**src/rtl/alu_arbiter.sv**
```systemverilog
// alu_arbiter: round-robin sharing of one combinational 8-bit alu between NUM_REQ requesters.
// One transaction in flight: IDLE (grant) -> ISSUE (alu result sampled) -> RESP (held until taken).
// Illegal opcodes and divide-by-zero are screened here so the alu result is ignored for them.
module alu_arbiter #(
  parameter int unsigned NUM_REQ = 4,
  parameter int unsigned ID_W    = 2
) (
  input  logic                   clk,
  input  logic                   rst,
  input  logic [NUM_REQ-1:0]     req_valid,
  input  logic [4*NUM_REQ-1:0]   req_op,
  input  logic [8*NUM_REQ-1:0]   req_a,
  input  logic [8*NUM_REQ-1:0]   req_b,
  output logic [NUM_REQ-1:0]     req_ready,
  output logic                   resp_valid,
  input  logic                   resp_ready,
  output logic [ID_W-1:0]        resp_id,
  output logic [7:0]             resp_data,
  output logic                   resp_err,
  output logic                   busy,
  output logic [3:0]             alu_op,
  output logic [7:0]             alu_operand1,
  output logic [7:0]             alu_operand2,
  input  logic [7:0]             alu_out
);

  localparam int unsigned OP_W   = 4;
  localparam int unsigned DATA_W = 8;

  localparam logic [OP_W-1:0] OP_DIVU    = 4'd3;
  localparam logic [OP_W-1:0] OP_MOD     = 4'd4;
  localparam logic [OP_W-1:0] OP_DIV     = 4'd12;
  localparam logic [OP_W-1:0] OP_LEGAL_MAX = 4'd12;

  localparam logic [DATA_W-1:0] DATA_ILLEGAL = 8'h00;
  localparam logic [DATA_W-1:0] DATA_DIVZERO = 8'hFF;

  typedef enum logic [1:0] {
    ST_IDLE  = 2'd0,
    ST_ISSUE = 2'd1,
    ST_RESP  = 2'd2
  } state_t;

  state_t              r_state;
  logic [ID_W-1:0]     r_rr_ptr;
  logic                r_busy;
  logic                r_resp_valid;
  logic [ID_W-1:0]     r_resp_id;
  logic [DATA_W-1:0]   r_resp_data;
  logic                r_resp_err;
  logic [OP_W-1:0]     r_alu_op;
  logic [DATA_W-1:0]   r_alu_operand1;
  logic [DATA_W-1:0]   r_alu_operand2;

  logic                w_found;
  logic [ID_W-1:0]     w_grant;
  logic [ID_W-1:0]     w_ptr_nxt;
  logic [NUM_REQ-1:0]  w_req_ready;
  logic [OP_W-1:0]     w_op;
  logic [DATA_W-1:0]   w_a;
  logic [DATA_W-1:0]   w_b;
  logic [DATA_W-1:0]   w_data;
  logic                w_err;
  int unsigned         w_dist;
  int unsigned         w_best;

  // Round-robin pick: the valid requester closest at or after rr_ptr (modulo NUM_REQ) wins.
  always_comb begin
    w_found = 1'b0;
    w_grant = '0;
    w_dist  = 0;
    w_best  = NUM_REQ;
    for (int unsigned i = 0; i < NUM_REQ; i++) begin
      w_dist = (i + NUM_REQ - 32'(r_rr_ptr)) % NUM_REQ;
      if (req_valid[i] && (w_dist < w_best)) begin
        w_best  = w_dist;
        w_found = 1'b1;
        w_grant = ID_W'(i);
      end
    end
  end

  // Select the winner's payload and form its one-hot accept strobe.
  always_comb begin
    w_op        = '0;
    w_a         = '0;
    w_b         = '0;
    w_req_ready = '0;
    for (int unsigned i = 0; i < NUM_REQ; i++) begin
      if (w_found && (w_grant == ID_W'(i))) begin
        w_op           = req_op[4*i +: 4];
        w_a            = req_a[8*i +: 8];
        w_b            = req_b[8*i +: 8];
        w_req_ready[i] = 1'b1;
      end
    end
  end

  // Pointer moves one past the winner so the winner has lowest priority next time.
  always_comb begin
    w_ptr_nxt = ID_W'((32'(w_grant) + 32'd1) % NUM_REQ);
  end

  // Screen the issued operation; the alu output is only trusted for legal, non-zero-divisor ops.
  always_comb begin
    w_data = alu_out;
    w_err  = 1'b0;
    if (r_alu_op > OP_LEGAL_MAX) begin
      w_data = DATA_ILLEGAL;
      w_err  = 1'b1;
    end else if (((r_alu_op == OP_DIVU) || (r_alu_op == OP_MOD) || (r_alu_op == OP_DIV)) &&
                 (r_alu_operand2 == '0)) begin
      w_data = DATA_DIVZERO;
      w_err  = 1'b1;
    end
  end

  // Transaction FSM with all registered outputs; operand registers keep the last issued values.
  always_ff @(posedge clk or posedge rst) begin
    if (rst) begin
      r_state        <= ST_IDLE;
      r_rr_ptr       <= '0;
      r_busy         <= 1'b0;
      r_resp_valid   <= 1'b0;
      r_resp_id      <= '0;
      r_resp_data    <= '0;
      r_resp_err     <= 1'b0;
      r_alu_op       <= '0;
      r_alu_operand1 <= '0;
      r_alu_operand2 <= '0;
    end else begin
      case (r_state)
        ST_IDLE: begin
          if (w_found) begin
            r_alu_op       <= w_op;
            r_alu_operand1 <= w_a;
            r_alu_operand2 <= w_b;
            r_resp_id      <= w_grant;
            r_rr_ptr       <= w_ptr_nxt;
            r_busy         <= 1'b1;
            r_state        <= ST_ISSUE;
          end
        end
        ST_ISSUE: begin
          r_resp_data  <= w_data;
          r_resp_err   <= w_err;
          r_resp_valid <= 1'b1;
          r_state      <= ST_RESP;
        end
        ST_RESP: begin
          if (resp_ready) begin
            r_resp_valid <= 1'b0;
            r_busy       <= 1'b0;
            r_state      <= ST_IDLE;
          end
        end
        default: begin
          r_resp_valid <= 1'b0;
          r_busy       <= 1'b0;
          r_state      <= ST_IDLE;
        end
      endcase
    end
  end

  // Accept strobe exists only while idle; everything else comes straight from registers.
  assign req_ready    = (r_state == ST_IDLE) ? w_req_ready : '0;
  assign resp_valid   = r_resp_valid;
  assign resp_id      = r_resp_id;
  assign resp_data    = r_resp_data;
  assign resp_err     = r_resp_err;
  assign busy         = r_busy;
  assign alu_op       = r_alu_op;
  assign alu_operand1 = r_alu_operand1;
  assign alu_operand2 = r_alu_operand2;

endmodule
```
**config.mk**
```make
export PLATFORM = ihp-sg13g2
export DESIGN_NAME = alu_arbiter
export DESIGN_NICKNAME = d
export VERILOG_FILES = /design/src/rtl/alu_arbiter.sv
export SDC_FILE = /design/constraint.sdc
export NUM_CORES = 1
export LEC_CHECK = 0
export BUFFER_PORTS_ARGS = -buffer_cell sg13g2_buf_2
export CAP_MARGIN = 40
export CELL_PAD_IN_SITES_DETAIL_PLACEMENT = 2
export CELL_PAD_IN_SITES_GLOBAL_PLACEMENT = 2
export CORE_MARGIN = 20
export CORE_UTILIZATION = 28
export CTS_CLUSTER_SIZE = 6
export DETAILED_ROUTE_END_ITERATION = 6
export PLACE_DENSITY = 0.89
export SLEW_MARGIN = 20
export SYNTH_ARGS = -nofsm -noshare
export SYNTH_HDL_FRONTEND = slang
export SYNTH_SLANG_ARGS = --single-unit
```
**constraint.sdc**
```tcl
create_clock -name clk -period 3.4 [get_ports clk]
set_clock_uncertainty 0.15 [all_clocks]
set_input_delay 0.34 -clock clk [delete_from_list [all_inputs] [get_ports clk]]
set_output_delay 0.34 -clock clk [all_outputs]
set_load 0.02 [all_outputs]
```
**ihp-sg13g2_excerpts/config.mk**
```make
# Some lines of ihp-sg13g2/config.mk
# A value set with ?= is a default, which the design's own settings replace.
export DONT_USE_CELLS += \
sg13g2_lgcp_1 \
sg13g2_sighold \
sg13g2_slgcp_1 \
sg13g2_dfrbp_2
export IO_PLACER_V ?= Metal2
export IO_PLACER_H ?= Metal3
export CORE_MARGIN ?= 17.5
export PLACE_DENSITY ?= 0.65
export MIN_ROUTING_LAYER    ?= Metal2
export MAX_ROUTING_LAYER    ?= Metal5
```
**ihp-sg13g2_excerpts/tech.lef**
```lef
# Some lines of ihp-sg13g2/lef/sg13g2_tech.lef
LAYER Metal1
  TYPE ROUTING ;
  DIRECTION HORIZONTAL ;
  PITCH 0.42 ;
  WIDTH 0.16 ;
END Metal1
LAYER Metal2
  TYPE ROUTING ;
  DIRECTION VERTICAL ;
  PITCH 0.48 ;
  WIDTH 0.20 ;
END Metal2
LAYER Metal3
  TYPE ROUTING ;
  DIRECTION HORIZONTAL ;
  PITCH 0.42 ;
  WIDTH 0.20 ;
END Metal3
LAYER Metal4
  TYPE ROUTING ;
  DIRECTION VERTICAL ;
  PITCH 0.48 ;
  WIDTH 0.20 ;
END Metal4
LAYER Metal5
  TYPE ROUTING ;
  DIRECTION HORIZONTAL ;
  PITCH 0.42 ;
  WIDTH 0.20 ;
END Metal5
# Some lines of ihp-sg13g2/lef/sg13g2_stdcell.lef
SITE CoreSite
  CLASS CORE ;
  SIZE 0.48 BY 3.78 ;
END CoreSite
```
**ihp-sg13g2_excerpts/setRC.tcl**
```tcl
# Some lines of ihp-sg13g2/setRC.tcl
# Resistance in kohm and capacitance in pF, per um of wire. Final timing uses extracted values instead.
set_layer_rc -layer Metal2 -resistance 2.53519E-03 -capacitance 1.69121E-04
set_layer_rc -layer Metal3 -resistance 1.54329E-03 -capacitance 1.82832E-04
set_layer_rc -layer Metal4 -resistance 6.31424E-04 -capacitance 1.66454E-04
set_layer_rc -layer Metal5 -resistance 6.84051E-04 -capacitance 8.57431E-05
set_wire_rc -signal -resistance 2.07259E-03 -capacitance 1.73072E-04
set_wire_rc -clock -resistance 2.48603E-03 -capacitance 1.44812E-04
```
**ihp-sg13g2_excerpts/cells.lib**
```liberty
/* An excerpt, not the whole library; the values are those that the flow read. It holds, for a
   selection of cell families, the type with the most instances after synthesis (run 1). Some cells
   of the worst setup path after layout (run 1) are included. Delay tables are given for some arcs
   of that path. Further tables are examples, with their first few index points only. Other cells,
   attributes and tables are omitted. */
/* ihp-sg13g2/lib/sg13g2_stdcell_typ_1p20V_25C.lib */
library (sg13g2_stdcell_typ_1p20V_25C) {
  delay_model : table_lookup;
  capacitive_load_unit (1,pf);
  leakage_power_unit : "1pW";
  time_unit : "1ns";
  voltage_unit : "1V";
  nom_temperature : 25;
  nom_voltage : 1.2;
  operating_conditions (sg13g2_stdcell_typ_1p20V_25C) {
    process : 1;
    temperature : 25;
    voltage : 1.2;
  }
  power_lut_template (POWER_7x7ds1) {
    variable_1 : input_transition_time;
    variable_2 : total_output_net_capacitance;
  }
  lu_table_template (TIMING_DELAY_7x7ds1) {
    variable_1 : input_net_transition;
    variable_2 : total_output_net_capacitance;
  }
  power_lut_template (passive_POWER_7x1ds1) {
    variable_1 : input_transition_time;
  }
  cell (sg13g2_a22oi_1) {
    area : 10.8486;
    cell_leakage_power : 138.865;
    pin (Y) {
      direction : "output";
      function : "!((A1*A2)+(B1*B2))";
      internal_power () {
        related_pin : "B2";
        rise_power (POWER_7x7ds1) {
          index_1 ("0.0186, 0.0966, 0.174");
          index_2 ("0.001, 0.0234");
          values ( \
            "0.00281697, 0.00308297", \
            "0.0025287, 0.00283682", \
            "0.00258575, 0.00281569" \
          );
        }
      }
    }
    pin (A1) {
      direction : "input";
      capacitance : 0.00310361;
    }
    pin (A2) {
      direction : "input";
      capacitance : 0.00309569;
    }
    pin (B1) {
      direction : "input";
      capacitance : 0.00303787;
    }
    pin (B2) {
      direction : "input";
      capacitance : 0.00301539;
    }
  }
  cell (sg13g2_buf_2) {
    area : 9.072;
    pin (X) {
      direction : "output";
      function : "A";
      timing () {
        related_pin : "A";
        timing_sense : positive_unate;
        timing_type : combinational;
        cell_rise (TIMING_DELAY_7x7ds1) {
          index_1 ("0.0186, 0.0966, 0.174, 0.3294, 0.6408, 1.263, 2.5074");
          index_2 ("0.001, 0.0468, 0.078, 0.1296, 0.216, 0.36, 0.6");
          values ( \
            "0.0560683, 0.126202, 0.169967, 0.241918, 0.362315, 0.562233, 0.895548", \
            "0.0935084, 0.164723, 0.20844, 0.280341, 0.400506, 0.601202, 0.934418", \
            "0.117733, 0.190429, 0.234213, 0.306203, 0.42641, 0.626761, 0.960431", \
            "0.152792, 0.229717, 0.272788, 0.344359, 0.46425, 0.664215, 0.997503", \
            "0.200937, 0.287749, 0.330368, 0.401223, 0.520785, 0.719891, 1.05289", \
            "0.26609, 0.368462, 0.411913, 0.48229, 0.601108, 0.800279, 1.13212", \
            "0.354724, 0.48041, 0.528316, 0.600564, 0.719995, 0.917843, 1.24889" \
          );
        }
      }
    }
    pin (A) {
      direction : "input";
      capacitance : 0.00261926;
    }
  }
  cell (sg13g2_dfrbpq_1) {
    area : 48.9888;
    cell_leakage_power : 510.516;
    pin (Q) {
      direction : "output";
      function : "IQ";
      timing () {
        related_pin : "CLK";
        timing_sense : non_unate;
        timing_type : rising_edge;
        cell_rise (TIMING_DELAY_7x7ds1) {
          index_1 ("0.0186, 0.0966, 0.174, 0.3294, 0.6408, 1.263, 2.5074");
          index_2 ("0.001, 0.0234, 0.039, 0.0648, 0.108, 0.18, 0.3");
          values ( \
            "0.156312, 0.221556, 0.264872, 0.336742, 0.456284, 0.655461, 0.98727", \
            "0.193883, 0.259702, 0.303134, 0.374646, 0.494267, 0.693571, 1.02603", \
            "0.219552, 0.28525, 0.328671, 0.400172, 0.519756, 0.718981, 1.05283", \
            "0.258003, 0.323679, 0.367198, 0.438686, 0.558207, 0.75734, 1.0894", \
            "0.313349, 0.378983, 0.422406, 0.494019, 0.613563, 0.812697, 1.14462", \
            "0.389671, 0.455303, 0.498808, 0.570266, 0.689911, 0.889149, 1.22102", \
            "0.492522, 0.55849, 0.601935, 0.673454, 0.793027, 0.992345, 1.32417" \
          );
        }
      }
    }
    pin (CLK) {
      direction : "input";
      capacitance : 0.00276968;
      internal_power () {
        rise_power (passive_POWER_7x1ds1) {
          index_1 ("0.0186, 0.0966");
          values ( \
            "0.0110468, 0.0106605" \
          );
        }
      }
    }
    pin (D) {
      direction : "input";
      capacitance : 0.00141962;
    }
    pin (RESET_B) {
      direction : "input";
      capacitance : 0.00508666;
    }
    ff (IQ,IQN) {
      clear : "RESET_B'";
      clocked_on : "CLK";
      next_state : "D";
    }
  }
  cell (sg13g2_inv_1) {
    area : 5.4432;
    cell_leakage_power : 63.0032;
    pin (Y) {
      direction : "output";
      function : "!(A)";
    }
    pin (A) {
      direction : "input";
      capacitance : 0.00286745;
    }
  }
  cell (sg13g2_nor2_1) {
    area : 7.2576;
    cell_leakage_power : 82.9235;
    pin (Y) {
      direction : "output";
      function : "!(A+B)";
    }
    pin (A) {
      direction : "input";
      capacitance : 0.00304068;
    }
    pin (B) {
      direction : "input";
      capacitance : 0.00291906;
    }
  }
  cell (sg13g2_nor2b_1) {
    area : 9.072;
    pin (Y) {
      direction : "output";
      function : "!(A+!B_N)";
      timing () {
        related_pin : "B_N";
        timing_sense : positive_unate;
        timing_type : combinational;
        cell_rise (TIMING_DELAY_7x7ds1) {
          index_1 ("0.0186, 0.0966, 0.174, 0.3294, 0.6408, 1.263, 2.5074");
          index_2 ("0.001, 0.0234, 0.039, 0.0648, 0.108, 0.18, 0.3");
          values ( \
            "0.0718906, 0.203199, 0.292994, 0.441362, 0.689935, 1.10338, 1.79305", \
            "0.105429, 0.236985, 0.327056, 0.475574, 0.724119, 1.13847, 1.82787", \
            "0.126989, 0.258726, 0.348764, 0.49739, 0.746092, 1.15988, 1.85035", \
            "0.15766, 0.290193, 0.380441, 0.529099, 0.777586, 1.19165, 1.88131", \
            "0.199678, 0.335331, 0.425212, 0.574097, 0.822785, 1.23694, 1.92687", \
            "0.257633, 0.399417, 0.489182, 0.638048, 0.887326, 1.3009, 1.99071", \
            "0.33249, 0.488753, 0.578974, 0.728364, 0.977157, 1.39116, 2.08124" \
          );
        }
      }
    }
    pin (A) {
      direction : "input";
      capacitance : 0.00292348;
    }
    pin (B_N) {
      direction : "input";
      capacitance : 0.00226593;
    }
  }
}
```
# After elaboration in Yosys (flattened, before gate mapping)
# Cells that the tools add are included.
[totals]
reg_bits = 37
in_bits = 95
output_inout_bits = 37
[classes]
n_eq_ne = 10
n_addsub = 5
n_reduce_logical = 18
n_mux = 38
n_lt_le_gt_ge = 5
bitwise_logic = 2
[ops]
columns = ["operator", "count"]
rows = [
  ["2-bit by 32-bit < comparator with 1-bit output", 3],
  ["8-bit 2-to-1 mux", 10],
  ["32-bit 2-to-1 mux", 2],
  ["4-bit 2-to-1 mux", 5],
  ["1-bit 2-to-1 mux", 13],
  ["1-bit logical AND", 9],
  ["8-bit zero test", 1],
  ["2-bit 2-to-1 mux", 4],
  ["2-bit equality test, second input constant", 3],
  ["1-bit one-hot mux with 3 select lines", 2],
  ["2-bit one-hot mux with 3 select lines", 1],
  ["2-bit AND reduction", 3],
  ["2-bit by 1-bit equality test with 1-bit output, second input constant", 2],
  ["4-bit by 2-bit equality test with 1-bit output, second input constant", 1],
  ["4-bit by 3-bit equality test with 1-bit output, second input constant", 1],
  ["4-bit equality test, second input constant", 1],
  ["4-bit > comparator, second input constant", 1],
  ["2-bit zero test", 2],
  ["2-bit inequality test, second input constant", 2],
  ["1-bit by 2-bit subtractor with 2-bit output, first input constant", 2],
  ["2-bit subtractor, first input constant", 2],
  ["2-bit by 3-bit < comparator with 1-bit output, second input constant", 1],
  ["3-bit 2-to-1 mux", 1],
  ["3-bit AND reduction", 1],
  ["3 further kinds", 5],
]

# Longest topological paths before layout
# Gate-level depths: netlist (run 1).
[logic_depth]
ltp_word = 19
ltp_mapped = 7
depth_no_buf = 5

# Worst setup path before layout (run 1)
# No wires, ideal clock.
[synth_timing]
path_type = "input to output"
startpoint = "input port req_valid[1]"
endpoint = "output port req_ready[3]"
path_buffers = 1
slack_ns = 1.939
arrival_ns = 0.971
stages = 5
cell_sequence = "nor2_2 -> inv_2 -> a221oi_1 -> buf_2 -> and2_1"
[synth_via]
elab_chain_cells = 12
[synth_lines]
columns = ["element", "line_no", "text"]
rows = [
  ["from (decl)", "10", "input logic [NUM_REQ-1:0] req_valid,"],
  ["1-bit logical AND (*)", "75", "if (req_valid[i] && (w_dist < w_best)) begin"],
  ["32-bit 2-to-1 mux", "75", ""],
  ["2-bit by 32-bit < comparator with 1-bit output", "75", ""],
  ["1-bit logical AND", "75", ""],
  ["32-bit 2-to-1 mux", "75", ""],
  ["2-bit by 32-bit < comparator with 1-bit output", "75", ""],
  ["1-bit logical AND", "75", ""],
  ["2-bit 2-to-1 mux", "75", ""],
  ["2-bit equality test", "90", "if (w_found && (w_grant == ID_W'(i))) begin"],
  ["1-bit logical AND (*)", "90", ""],
  ["1-bit 2-to-1 mux (*)", "90", ""],
  ["4-bit 2-to-1 mux (*)", "167", "assign req_ready = (r_state == ST_IDLE) ? w_req_ready : '0;"],
  ["to (decl)", "14", "output logic [NUM_REQ-1:0] req_ready,"],
]
# Mark *: on every way between the ends. The rest lies on a longest branch, timed or not.

# Worst setup path in the final report (run 1)
[layout_timing]
startpoint = "register r_rr_ptr[1]"
endpoint = "output port req_ready[2]"
[layout_via]
elab_chain_cells = 17
[layout_lines]
columns = ["element", "line_no", "text"]
rows = [
  ["from (decl)", "45", "logic [ID_W-1:0] r_rr_ptr;"],
  ["from (signal assigned)", "139", "r_rr_ptr <= w_ptr_nxt;"],
  ["1-bit by 2-bit subtractor with 2-bit output", "74", "w_dist = (i + NUM_REQ - 32'(r_rr_ptr)) % NUM_REQ;"],
  ["2-bit by 3-bit < comparator with 1-bit output", "75", ""],
  ["1-bit logical AND", "75", ""],
  ["3-bit 2-to-1 mux", "75", ""],
  ["2-bit by 32-bit < comparator with 1-bit output", "75", ""],
  ["1-bit logical AND", "75", ""],
  ["32-bit 2-to-1 mux", "75", ""],
  ["2-bit by 32-bit < comparator with 1-bit output", "75", ""],
  ["1-bit logical AND", "75", ""],
  ["32-bit 2-to-1 mux", "75", ""],
  ["2-bit by 32-bit < comparator with 1-bit output", "75", ""],
  ["1-bit logical AND", "75", ""],
  ["2-bit 2-to-1 mux", "75", ""],
  ["2-bit equality test", "90", ""],
  ["1-bit logical AND (*)", "90", ""],
  ["1-bit 2-to-1 mux (*)", "90", ""],
  ["4-bit 2-to-1 mux (*)", "167", ""],
]
# Marks and branches as above.

# Use of the excerpt's cells after synthesis (run 1)
[synth_cells_by_type]
columns = ["cell_type", "count", "area_um2"]
rows = [
  ["a22oi_1", 43, 466.5],
  ["dfrbpq_1", 37, 1812.6],
  ["inv_1", 27, 147.0],
  ["nor2_1", 15, 108.9],
  ["nor2b_1", 6, 54.4],
  ["buf_2", 4, 36.3],
  ["other types (17)", 90, 981.6],
  ["all cells", 222, 3607.2],
]

# Slew, load and delay along the final worst setup path (run 1)
# Loads are pin plus wire capacitance. Wire resistance can move a delay away from a plain table lookup.
[layout_launch]
path_type = "register to output"
launch_clock_arrival_ns = 0.2243
[layout_path_arcs]
columns = ["cell_type", "arc", "edge_in_out", "wire_delay_in_ns", "input_slew_ns", "fanout", "load_cap_pF", "cell_delay_ns"]
rows = [
  ["dfrbpq_1", "CLK -> Q", "rise -> rise", 0.0000, 0.0373, 3, 0.0314, 0.2525],
  ["buf_1", "A -> X", "rise -> rise", 0.0002, 0.1327, 8, 0.0347, 0.1907],
  ["nor2b_1", "B_N -> Y", "rise -> rise", 0.0003, 0.1472, 1, 0.0052, 0.1441],
  ["a221oi_1", "C1 -> Y", "rise -> fall", 0.0000, 0.0727, 1, 0.0045, 0.0529],
  ["nor2b_1", "A -> Y", "fall -> rise", 0.0000, 0.0795, 7, 0.0482, 0.3381],
  ["and2_1", "B -> X", "rise -> rise", 0.0006, 0.4038, 1, 0.0040, 0.1732],
  ["buf_2", "A -> X", "rise -> rise", 0.0000, 0.0396, 1, 0.0240, 0.1012],
]
[layout_path_end]
arrival_ns = 1.4786
t_required_ns = 2.9100
slack_ns = 1.4314

==> metrics.yaml, run 1 <==
placed_design:
  gp_congestion: 0.5969
  placed_area_um2: 4803
  hpwl_mm: 10.74
  dpl_worst_slack_ps: 1514
  port_buffers: 131
clocking:
  cts_tree: "built"
  cts_sinks: 37
  cts_setup_buffers: 0
  cts_hold_buf: 0
  clockRootBuffer: "buf_4"
  cts_max_path_buffers: 2
  insertion_delay_ps: 230
  cts_repair_resize_count: 0
  htree_levels: 3
  cts_buffers: 9
  clkTransAtPathRegs_ps: 40
final_layout:
  finalNetCount: 466
  layout-drive-gt1-share_pct: 38.71
  final_core_util_pct: 39.86
  fill_cells: 865
  postLayoutCellArea_um2: 4950
  area_growth_pct: 37.15
  antenna_cells: 0
  multi_input_area_um2: 1452
  final-seq-area_um2: 1813
timing:
  setup_violations: 0
  worst_pin_slew_ps: 541.8
  final_max_slew_viol_count: 0
  postLayoutSetupSlackWorst_ps: 1431
  drv_fanout: 0
  rsz0062_at_grt: "no"
  fmax_ghz: 0.5080
  fin_setup_tns_ps: 0
  whs_ps: 140.1
  post-route-min-period_ps: 1969
  period_share_pct: 57.90
  hold_viol: 0
  relSlewSlack_pct: 78.39
routing:
  first_pass_iters: 4
  wirelength_mm: 12.89
  wl_metal3_mm: 5.413
  wl_metal4_um: 128
  ant_nets: 0
  vias: 2230
  post_drt_wl_per_cell_um: 34.65
  first_iter_violations: 105
  drc_errors: 0
  metal2_length_mm: 7.347
  via_per_inst: 5.995
critical_path:
  end_kind: "primary output"
  crit_fanout: 8
  startpoint: "r_rr_ptr[1]"
  cp-start-kind: "register"
  critPathKind: "reg2out"
  r2r_start: "r_rr_ptr[1]"
  crit_required_ps: 2910
  worstPathArrival_ps: 1480
global_routing:
  grt_max_degree: 9
  antenna_found_initial: 0
  grt_pass1_wl_mm: 18.40
  track_usage_pct: 7.239
  grt_pass1_vias: 2432
  grt_overflow: 0
synthesis:
  synth.area.top_cells: "dfrbpq_1 (50%), a22oi_1 (13%), a221oi_1 (9.3%)"
  avgSynthCellArea_um2: 16.26
  syn_area_um2: 3609
  ys_warn_count: 1
  synth_cell_types: 23
  syn_inst: 222
  yosys.area.top_type: "dfrbpq_1"
  synth-seq-cells: 37
  syn-num-nets: 317
  yosysTopAreaCellShare_pct: 50.25
  synth_seq_area_share_pct: 50.25
die:
  start_util_pct: 29.06
  ios: 132
  die-area_um2: 23570
  core_um2: 12420
  rows: 29
  nWellTaps: 0
  die_h_um: 153.5
  die_width_um: 153.5
pwr:
  power_density_nw_per_um2: 403.0
  p_leak_nw: 482.5
  ir_worst_vdd_mv: 3.477
status:
  status: "completed"
run:
  cap_violations: 0
hold_path:
  hold_start: "resp_data[7]"
  hold_path_class: "reg2reg"
-- per-stage QoR --
stage | power, mW | instances
2_1_floorplan | 1.476 | 222
3_3_place_gp | 1.766 | 360
3_5_place_dp | 1.808 | 360
4_1_cts | 2.017 | 372
5_1_grt | 2.117 | 372
6_report | 1.995 | 372
-- Yosys cell counts --
| cell | instances |
|---|---|
| inv_4 | 1 |
| dfrbpq_1 | 37 |
| nor2_2 | 1 |
| buf_2 | 4 |
| nor4_1 | 2 |
| a22oi_1 | 43 |
| buf_1 | 11 |
| nor2b_1 | 6 |
| nand2_1 | 12 |
| a21o_1 | 5 |
| nor2_1 | 15 |
| a221oi_1 | 23 |
| a21oi_1 | 7 |
| inv_2 | 1 |
| buf_16 | 1 |
| and2_1 | 5 |
| nand2b_1 | 4 |
| nand3b_1 | 1 |
| or2_1 | 2 |
| inv_1 | 27 |
| o21ai_1 | 12 |
| mux2_1 | 1 |
| inv_8 | 1 |
-- cells by family (layout without fill, tap and decap cells) --
family                 after synthesis  count (layout)  share of synthesized area, %
AO/OA/AOI/OAI                       90              90                         28.73
AND/OR/NAND/NOR                     48              48                         10.97
buffers and inverters               46             196                         9.557
flip-flops                          37              37                         50.25
multiplexers                         1               1                        0.5030
-- worst paths after layout --
kind | cells after the start | slack (ps) | end
setup / recovery | 6 | 1430 | req_ready[2]
hold / removal | 2 | 140 | resp_data[7]
setup reg to reg | 7 | 1650 | alu_operand1[7]
hold reg to reg | 2 | 140 | resp_data[7]
max in group asynchronous | 4 | 2310 | alu_operand2[3]
min in group asynchronous | 2 | 270 | resp_valid
-- cells in the final DEF (no fill, tap or decap), types with 2 or more instances in the layout --
master / n
a21o_1: 5
a21oi_1: 7
a221oi_1: 23
a22oi_1: 43
and2_1: 5
buf_1: 23
buf_2: 131
buf_4: 9
dfrbpq_1: 37
inv_1: 30
nand2_1: 12
nand2b_1: 4
nor2_1: 15
nor2b_1: 6
nor4_1: 2
o21ai_1: 12
or2_1: 2
-- cell type report --
type,instances,area share [%]
Timing Repair Buffer,154,27.38
Clock buffer,9,2.639
Inverter,30,3.702
Clock inverter,3,0.3299
Sequential cell,37,36.62
Multi-Input combinational cell,139,29.33
-- per-layer routing --
metal	track usage, %	part of all wire [%]	vias up
Metal3	10.69	42	26
Metal1	-	-	1145
Metal2	19.32	57	1059
Metal5	0	0	-
Metal4	0	0.99	0
-- registers in the layout, indices dropped and copies added (netlist names) --
signal        flops
resp_err          1
alu_operand2      8
alu_op            4
resp_id           2
r_rr_ptr          2
alu_operand1      8
r_state           2
busy              1
resp_data         8
resp_valid        1
-- critical path, stage by stage, from the launching register on --
cell and delay [ps]:
dfrbpq_1 250, buf_1 190, nor2b_1 140, a221oi_1 50, nor2b_1 340, and2_1 170, buf_2 100
-- power by group --
group / switching (mW) / internal (mW) / total (mW)
clock network: 0.105 / 0.0996 / 0.205
logic: 0.490 / 0.318 / 0.808
registers: 0.0932 / 0.888 / 0.982
total: 0.689 / 1.31 / 1.99
No activity file was read; power rests on OpenSTA's default activity.
==> inputs of run 2 (changes only) <==
--- a/config.mk
+++ b/config.mk
@@ -5,15 +5,16 @@
 export SDC_FILE = /design/constraint.sdc
 export NUM_CORES = 1
 export LEC_CHECK = 0
+export ABC_AREA = 1
 export BUFFER_PORTS_ARGS = -buffer_cell sg13g2_buf_2
 export CAP_MARGIN = 40
 export CELL_PAD_IN_SITES_DETAIL_PLACEMENT = 2
 export CELL_PAD_IN_SITES_GLOBAL_PLACEMENT = 2
 export CORE_MARGIN = 20
-export CORE_UTILIZATION = 28
+export CORE_UTILIZATION = 27
 export CTS_CLUSTER_SIZE = 6
 export DETAILED_ROUTE_END_ITERATION = 6
-export PLACE_DENSITY = 0.89
+export PLACE_DENSITY = 0.86
 export SLEW_MARGIN = 20
 export SYNTH_ARGS = -nofsm -noshare
 export SYNTH_HDL_FRONTEND = slang
==> constraint.sdc (replaced) <==
create_clock -name clk -period 2 [get_ports clk]
set_clock_uncertainty 0.15 [all_clocks]
set_input_delay 0.2 -clock clk [delete_from_list [all_inputs] [get_ports clk]]
set_output_delay 0.2 -clock clk [all_outputs]
set_load 0.02 [all_outputs]
==> run 2 against run 1 <==
  * Synthesized cell count up 53%
  * Die area increased by 17%
  * Core utilization fell by 1.1 points
  * Clock-buffer cell count did not move
==> metrics.yaml, run 2 <==
routing:
  via_per_inst: 5.322
  vias: 2725
  first_iter_violations: 138
  post_drt_wl_per_cell_um: 28.83
  first_pass_iters: 4
  drc_errors: 0
  ant_nets: 0
  wirelength_mm: 14.76
critical_path:
  crit_fanout: 7
  r2r_start: "r_rr_ptr[1]"
  worstPathArrival_ps: 1540
  startpoint: "r_rr_ptr[1]"
  cp-start-kind: "register"
  critPathKind: "reg2out"
  crit_required_ps: 1650
  end_kind: "primary output"
global_routing:
  grt_max_degree: 9
  grt_overflow: 0
  grt_pass1_wl_mm: 21.92
  grt_pass1_vias: 3086
  antenna_found_initial: 0
  track_usage_pct: 7.129
pwr:
  sw_frac_of_total_pct: 35.96
  p_sw_mw: 1.333
  ir_worst_vdd_mv: 5.318
  power_density_nw_per_um2: 628.5
  p_leak_nw: 594.2
  seqPwrFrac_pct: 44.9
  p_clk_share_pct: 9.7
  intPower_mw: 2.372
  combPwrFrac_pct: 45.3
  power_mw: 3.705
status:
  status: "completed"
timing:
  final_max_slew_viol_count: 0
  drv_fanout: 0
  relSlewSlack_pct: 85.22
  post-route-min-period_ps: 1889
  period_share_pct: 94.47
  postLayoutSetupSlackWorst_ps: 110.6
  whs_ps: 61.29
  setup_violations: 0
  fmax_ghz: 0.5293
  worst_pin_slew_ps: 370.5
  hold_viol: 0
die:
  start_util_pct: 28.18
  nWellTaps: 0
  die-area_um2: 27560
  die_h_um: 166.0
  core_um2: 15210
  rows: 32
  die_width_um: 166.0
  ios: 132
synthesis:
  ys.flop_type: "dfrbpq_1"
  syn_area_um2: 4287
  synth_seq_area_share_pct: 42.28
  yosys-top-cells-count: "nand2_1 (64), nor2b_1 (62), nor2_1 (50)"
  yosysTopAreaCellShare_pct: 42.28
  syn-num-nets: 435
  yosys.area.top_type: "dfrbpq_1"
  yosysMostFrequentCell: "nand2_1"
  synth_cell_types: 22
  avgSynthCellArea_um2: 12.61
  synth.area.top_cells: "dfrbpq_1 (42%), nor2b_1 (13%), nand2_1 (11%)"
  synth-seq-cells: 37
  syn_inst: 340
  ys_warn_count: 1
final_layout:
  layout_common_cells: "buf_2 (138), nand2_1 (62), nor2b_1 (62)"
  area_growth_pct: 37.49
  final_core_util_pct: 38.75
  finalNetCount: 606
  final_common_cell: "buf_2"
  antenna_cells: 0
  layout-drive-gt1-share_pct: 32.23
hold_path:
  hold_start: "alu_out[6]"
  hold_path_class: "in2reg"
clocking:
  cts_tree: "built"
  clockRootBuffer: "buf_4"
  clkTransAtPathRegs_ps: 50
  cts_max_path_buffers: 2
  cts_buffers: 9
  htree_levels: 3
  insertion_delay_ps: 230
  cts_sinks: 37
placed_design:
  port_buffers: 131
  gp_congestion: 0.5753
  dpl_worst_slack_ps: 68.71
  hpwl_mm: 12.29
run:
  cap_violations: 0
run 2: critical path, stage by stage, from the launching register on:
cell      delay (ps)
dfrbpq_2         210
inv_4             40
nand2_2           40
nand2_2           60
nand2_1           40
nand2_1           60
nand2_2          100
nand2_2           70
nand2_1           50
nor2b_1           40
nor2b_1           70
nand2_1           70
nand2_2           90
nand3_1          150
nor2_2           120
buf_8            100
run 2: area by class of cell:
cell class	instances	area, um2
clock buffers	9	130.6
clock inverters	3	16.33
flip-flops and latches	37	1816
inverters	28	165.1
multi-input cells	260	2199
fillers	1124	9317
repair buffers	175	1568
run 2: logic make-up (layout without fill, tap and decap cells):
| family | Yosys count | in the layout | share of synthesized area (%) |
|---|---|---|---|
| AOI/OAI and AO/OA | 41 | 41 | 8.929 |
| and+or+nand+nor | 219 | 219 | 41.90 |
| DFF | 37 | 37 | 42.28 |
| buffers and inverters | 43 | 215 | 6.898 |
run 2: power groups by stage:
stage / Sequential [mW] / Combinational (mW) / Clock [mW]
after global placement: 1.67 / 1.58 / 0
after floorplan: 1.82 / 0.813 / 0
final: 1.67 / 1.68 / 0.360
after detailed placement: 1.68 / 1.64 / 0
after CTS: 1.67 / 1.65 / 0.371
after global routing: 1.70 / 1.89 / 0.404
run 2: metrics by stage:
step,setup TNS [ps],instances,cell area [um2]
after global routing,-164.2,512,5895
after floorplan,0,340,4287
after detailed placement,0,488,5590
final,0,512,5895
after global placement,0,488,5590
after CTS,0,503,5768
run 2: path summary, 6_finish.rpt:
kind                                   end  slack (ps)  cells past startpoint
setup / recovery              req_ready[1]         110                     15
hold / removal                resp_data[6]          60                      4
setup reg to reg           alu_operand2[1]         150                     18
hold reg to reg               resp_data[7]         150                      2
max in group asynchronous             busy        1040                      4
min in group asynchronous     resp_data[6]         140                      2
run 2: timing repair:
item | CTS | global route
endpoints found under the hold margin | 1 | 0
setup buffers | 2 | 9
resized for setup | 0 | 18
pin swaps | 1 | 4
hold buffers | 1 | 0
setup endpoints to repair | 2 | 22
run 2: layer usage:
layer   vias to the layer above  GRT usage (%)  wire, um
Metal4                        0              0        92
Metal2                     1270          17.23      7772
Metal5                        -              0         0
Metal3                       20          11.89      6896
Metal1                     1435              -         -
==> inputs of run 3 (changes only) <==
--- a/config.mk
+++ b/config.mk
@@ -5,16 +5,15 @@
 export SDC_FILE = /design/constraint.sdc
 export NUM_CORES = 1
 export LEC_CHECK = 0
-export ABC_AREA = 1
+export ABC_AREA = 0
 export BUFFER_PORTS_ARGS = -buffer_cell sg13g2_buf_2
 export CAP_MARGIN = 40
 export CELL_PAD_IN_SITES_DETAIL_PLACEMENT = 2
 export CELL_PAD_IN_SITES_GLOBAL_PLACEMENT = 2
-export CORE_MARGIN = 20
-export CORE_UTILIZATION = 27
+export CORE_UTILIZATION = 26
 export CTS_CLUSTER_SIZE = 6
 export DETAILED_ROUTE_END_ITERATION = 6
-export PLACE_DENSITY = 0.86
+export PLACE_DENSITY = 0.83
 export SLEW_MARGIN = 20
 export SYNTH_ARGS = -nofsm -noshare
 export SYNTH_HDL_FRONTEND = slang
==> run 3 against run 2 <==
  * Setup slack improved by 180 ps
  * Die area fell by 15%
  * Core utilization fell by 1.3 points
  * Via count fell by 17%
  * Clock power fell by 1%
  * Clock-buffer cell count did not move
  * Global-route usage rose by 0.54 points
  * First-iteration DRC count rose by 24%
  * Largest power group is now registers
  * Sequential share of layout area rose by 5.7 points
  * Wire length fell by 11%
  * Combinational power fell by 18%
==> metrics.yaml, run 3 (synthesis gave the netlist of run 1 again) <==
timing:
  fmax_ghz: 0.5834
  whs_ps: 27.39
  drv_fanout: 0
  period_share_pct: 85.71
  postLayoutSetupSlackWorst_ps: 285.9
  relSlewSlack_pct: 85.72
  post-route-min-period_ps: 1714
  worst_pin_slew_ps: 358.0
  hold_viol: 0
  rsz0062_at_grt: "no"
  setup_violations: 0
  fin_setup_tns_ps: 0
  final_max_slew_viol_count: 0
global_routing:
  grt_overflow: 0
  use_metal4_pct: 0.5082
  antenna_found_initial: 0
  use_metal2_pct: 20.04
  grt_busiest_layer: "Metal2"
  track_usage_pct: 7.670
  grt_pass1_wl_mm: 19.55
  groute.layer.metal3.usage_pct: 11.27
  grt_max_degree: 9
  grt_pass1_vias: 2528
die:
  ios: 132
  die_h_um: 152.8
  rows: 30
  nWellTaps: 0
  die_width_um: 152.8
  core_um2: 13280
  die-area_um2: 23350
  start_util_pct: 27.17
placed_design:
  dpl_worst_slack_ps: 339.6
  port_buffers: 131
  hpwl_mm: 10.97
  placed_area_um2: 4824
  gp_congestion: 0.6031
final_layout:
  layout-drive-gt1-share_pct: 38.40
  finalNetCount: 469
  antenna_cells: 0
  postLayoutCellArea_um2: 4971
  area_growth_pct: 37.76
  final_core_util_pct: 37.43
  layout_common_cells: "buf_2 (131), a22oi_1 (43), dfrbpq_1 (37)"
  final_common_cell: "buf_2"
  fill_cells: 960
critical_path:
  end_kind: "primary output"
  cp-start-kind: "register"
  worstPathArrival_ps: 1360
  crit_fanout: 8
  crit_required_ps: 1650
  critPathKind: "reg2out"
  r2r_setup_slack_ps: 320
clocking:
  cts_tree: "built"
  htree_levels: 3
  cts_repair_resize_count: 0
  cts_max_path_buffers: 2
  cts_setup_buffers: 0
  insertion_delay_ps: 230
  clkTransAtPathRegs_ps: 40
  cts_hold_buf: 0
  cts_buffers: 9
  cts_sinks: 37
  clockRootBuffer: "buf_4"
pwr:
  ir_worst_vdd_mv: 6.369
  p_leak_nw: 531.9
  power_density_nw_per_um2: 683.6
routing:
  ant_nets: 0
  wirelength_mm: 13.15
  drc_errors: 0
  vias: 2269
  post_drt_wl_per_cell_um: 35.08
  via_per_inst: 6.051
  first_iter_violations: 171
  first_pass_iters: 4
hold_path:
  hold_path_class: "in2reg"
status:
  status: "completed"
run:
  cap_violations: 0
## run 3: path summary, 6_finish.rpt
check | start | to | cells past startpoint
max in group asynchronous | rst | alu_operand1[7] | 4
worst min-delay path | resp_ready | r_state[1] | 4
min in group asynchronous | rst | resp_data[2] | 2
worst min register to register | resp_data[4] | resp_data[4] | 2
worst max-delay path | r_rr_ptr[1] | req_ready[3] | 7
worst max register to register | r_rr_ptr[1] | alu_operand2[6] | 8
## run 3: power breakdown
part | switching [mW] | internal [mW]
combinational | 0.827 | 0.541
sequential | 0.164 | 1.51
clock | 0.185 | 0.170
total | 1.18 | 2.22
## run 3: critical path, stage by stage (launching register included)
cell and delay, ps:
dfrbpq_1 250, buf_1 190, inv_8 40, a21o_1 100
a221oi_1 120, buf_1 210, and2_1 130, buf_2 100
## run 3: layout make-up
type                       count  area, um2  share of cell area, %
inverter                      30      183.3                  3.686
clock inverter                 3      16.33                 0.3285
timing repair buffer         157       1377                  27.70
multi-input combinational    139       1452                  29.20
clock buffer                   9      130.6                  2.628
sequential                    37       1813                  36.46
## run 3: per-stage QoR
stage | instances | total power, mW
after detailed placement | 363 | 3.074
final | 375 | 3.398
after CTS | 375 | 3.427
after floorplan | 222 | 2.510
after global routing | 375 | 3.636
after global placement | 363 | 3.004
## run 3: per-layer routing
layer	wire [um]	vias to the layer above
Metal1	-	1156
Metal2	7193	1078
Metal3	5552	33
Metal4	366	2
Metal5	42	-
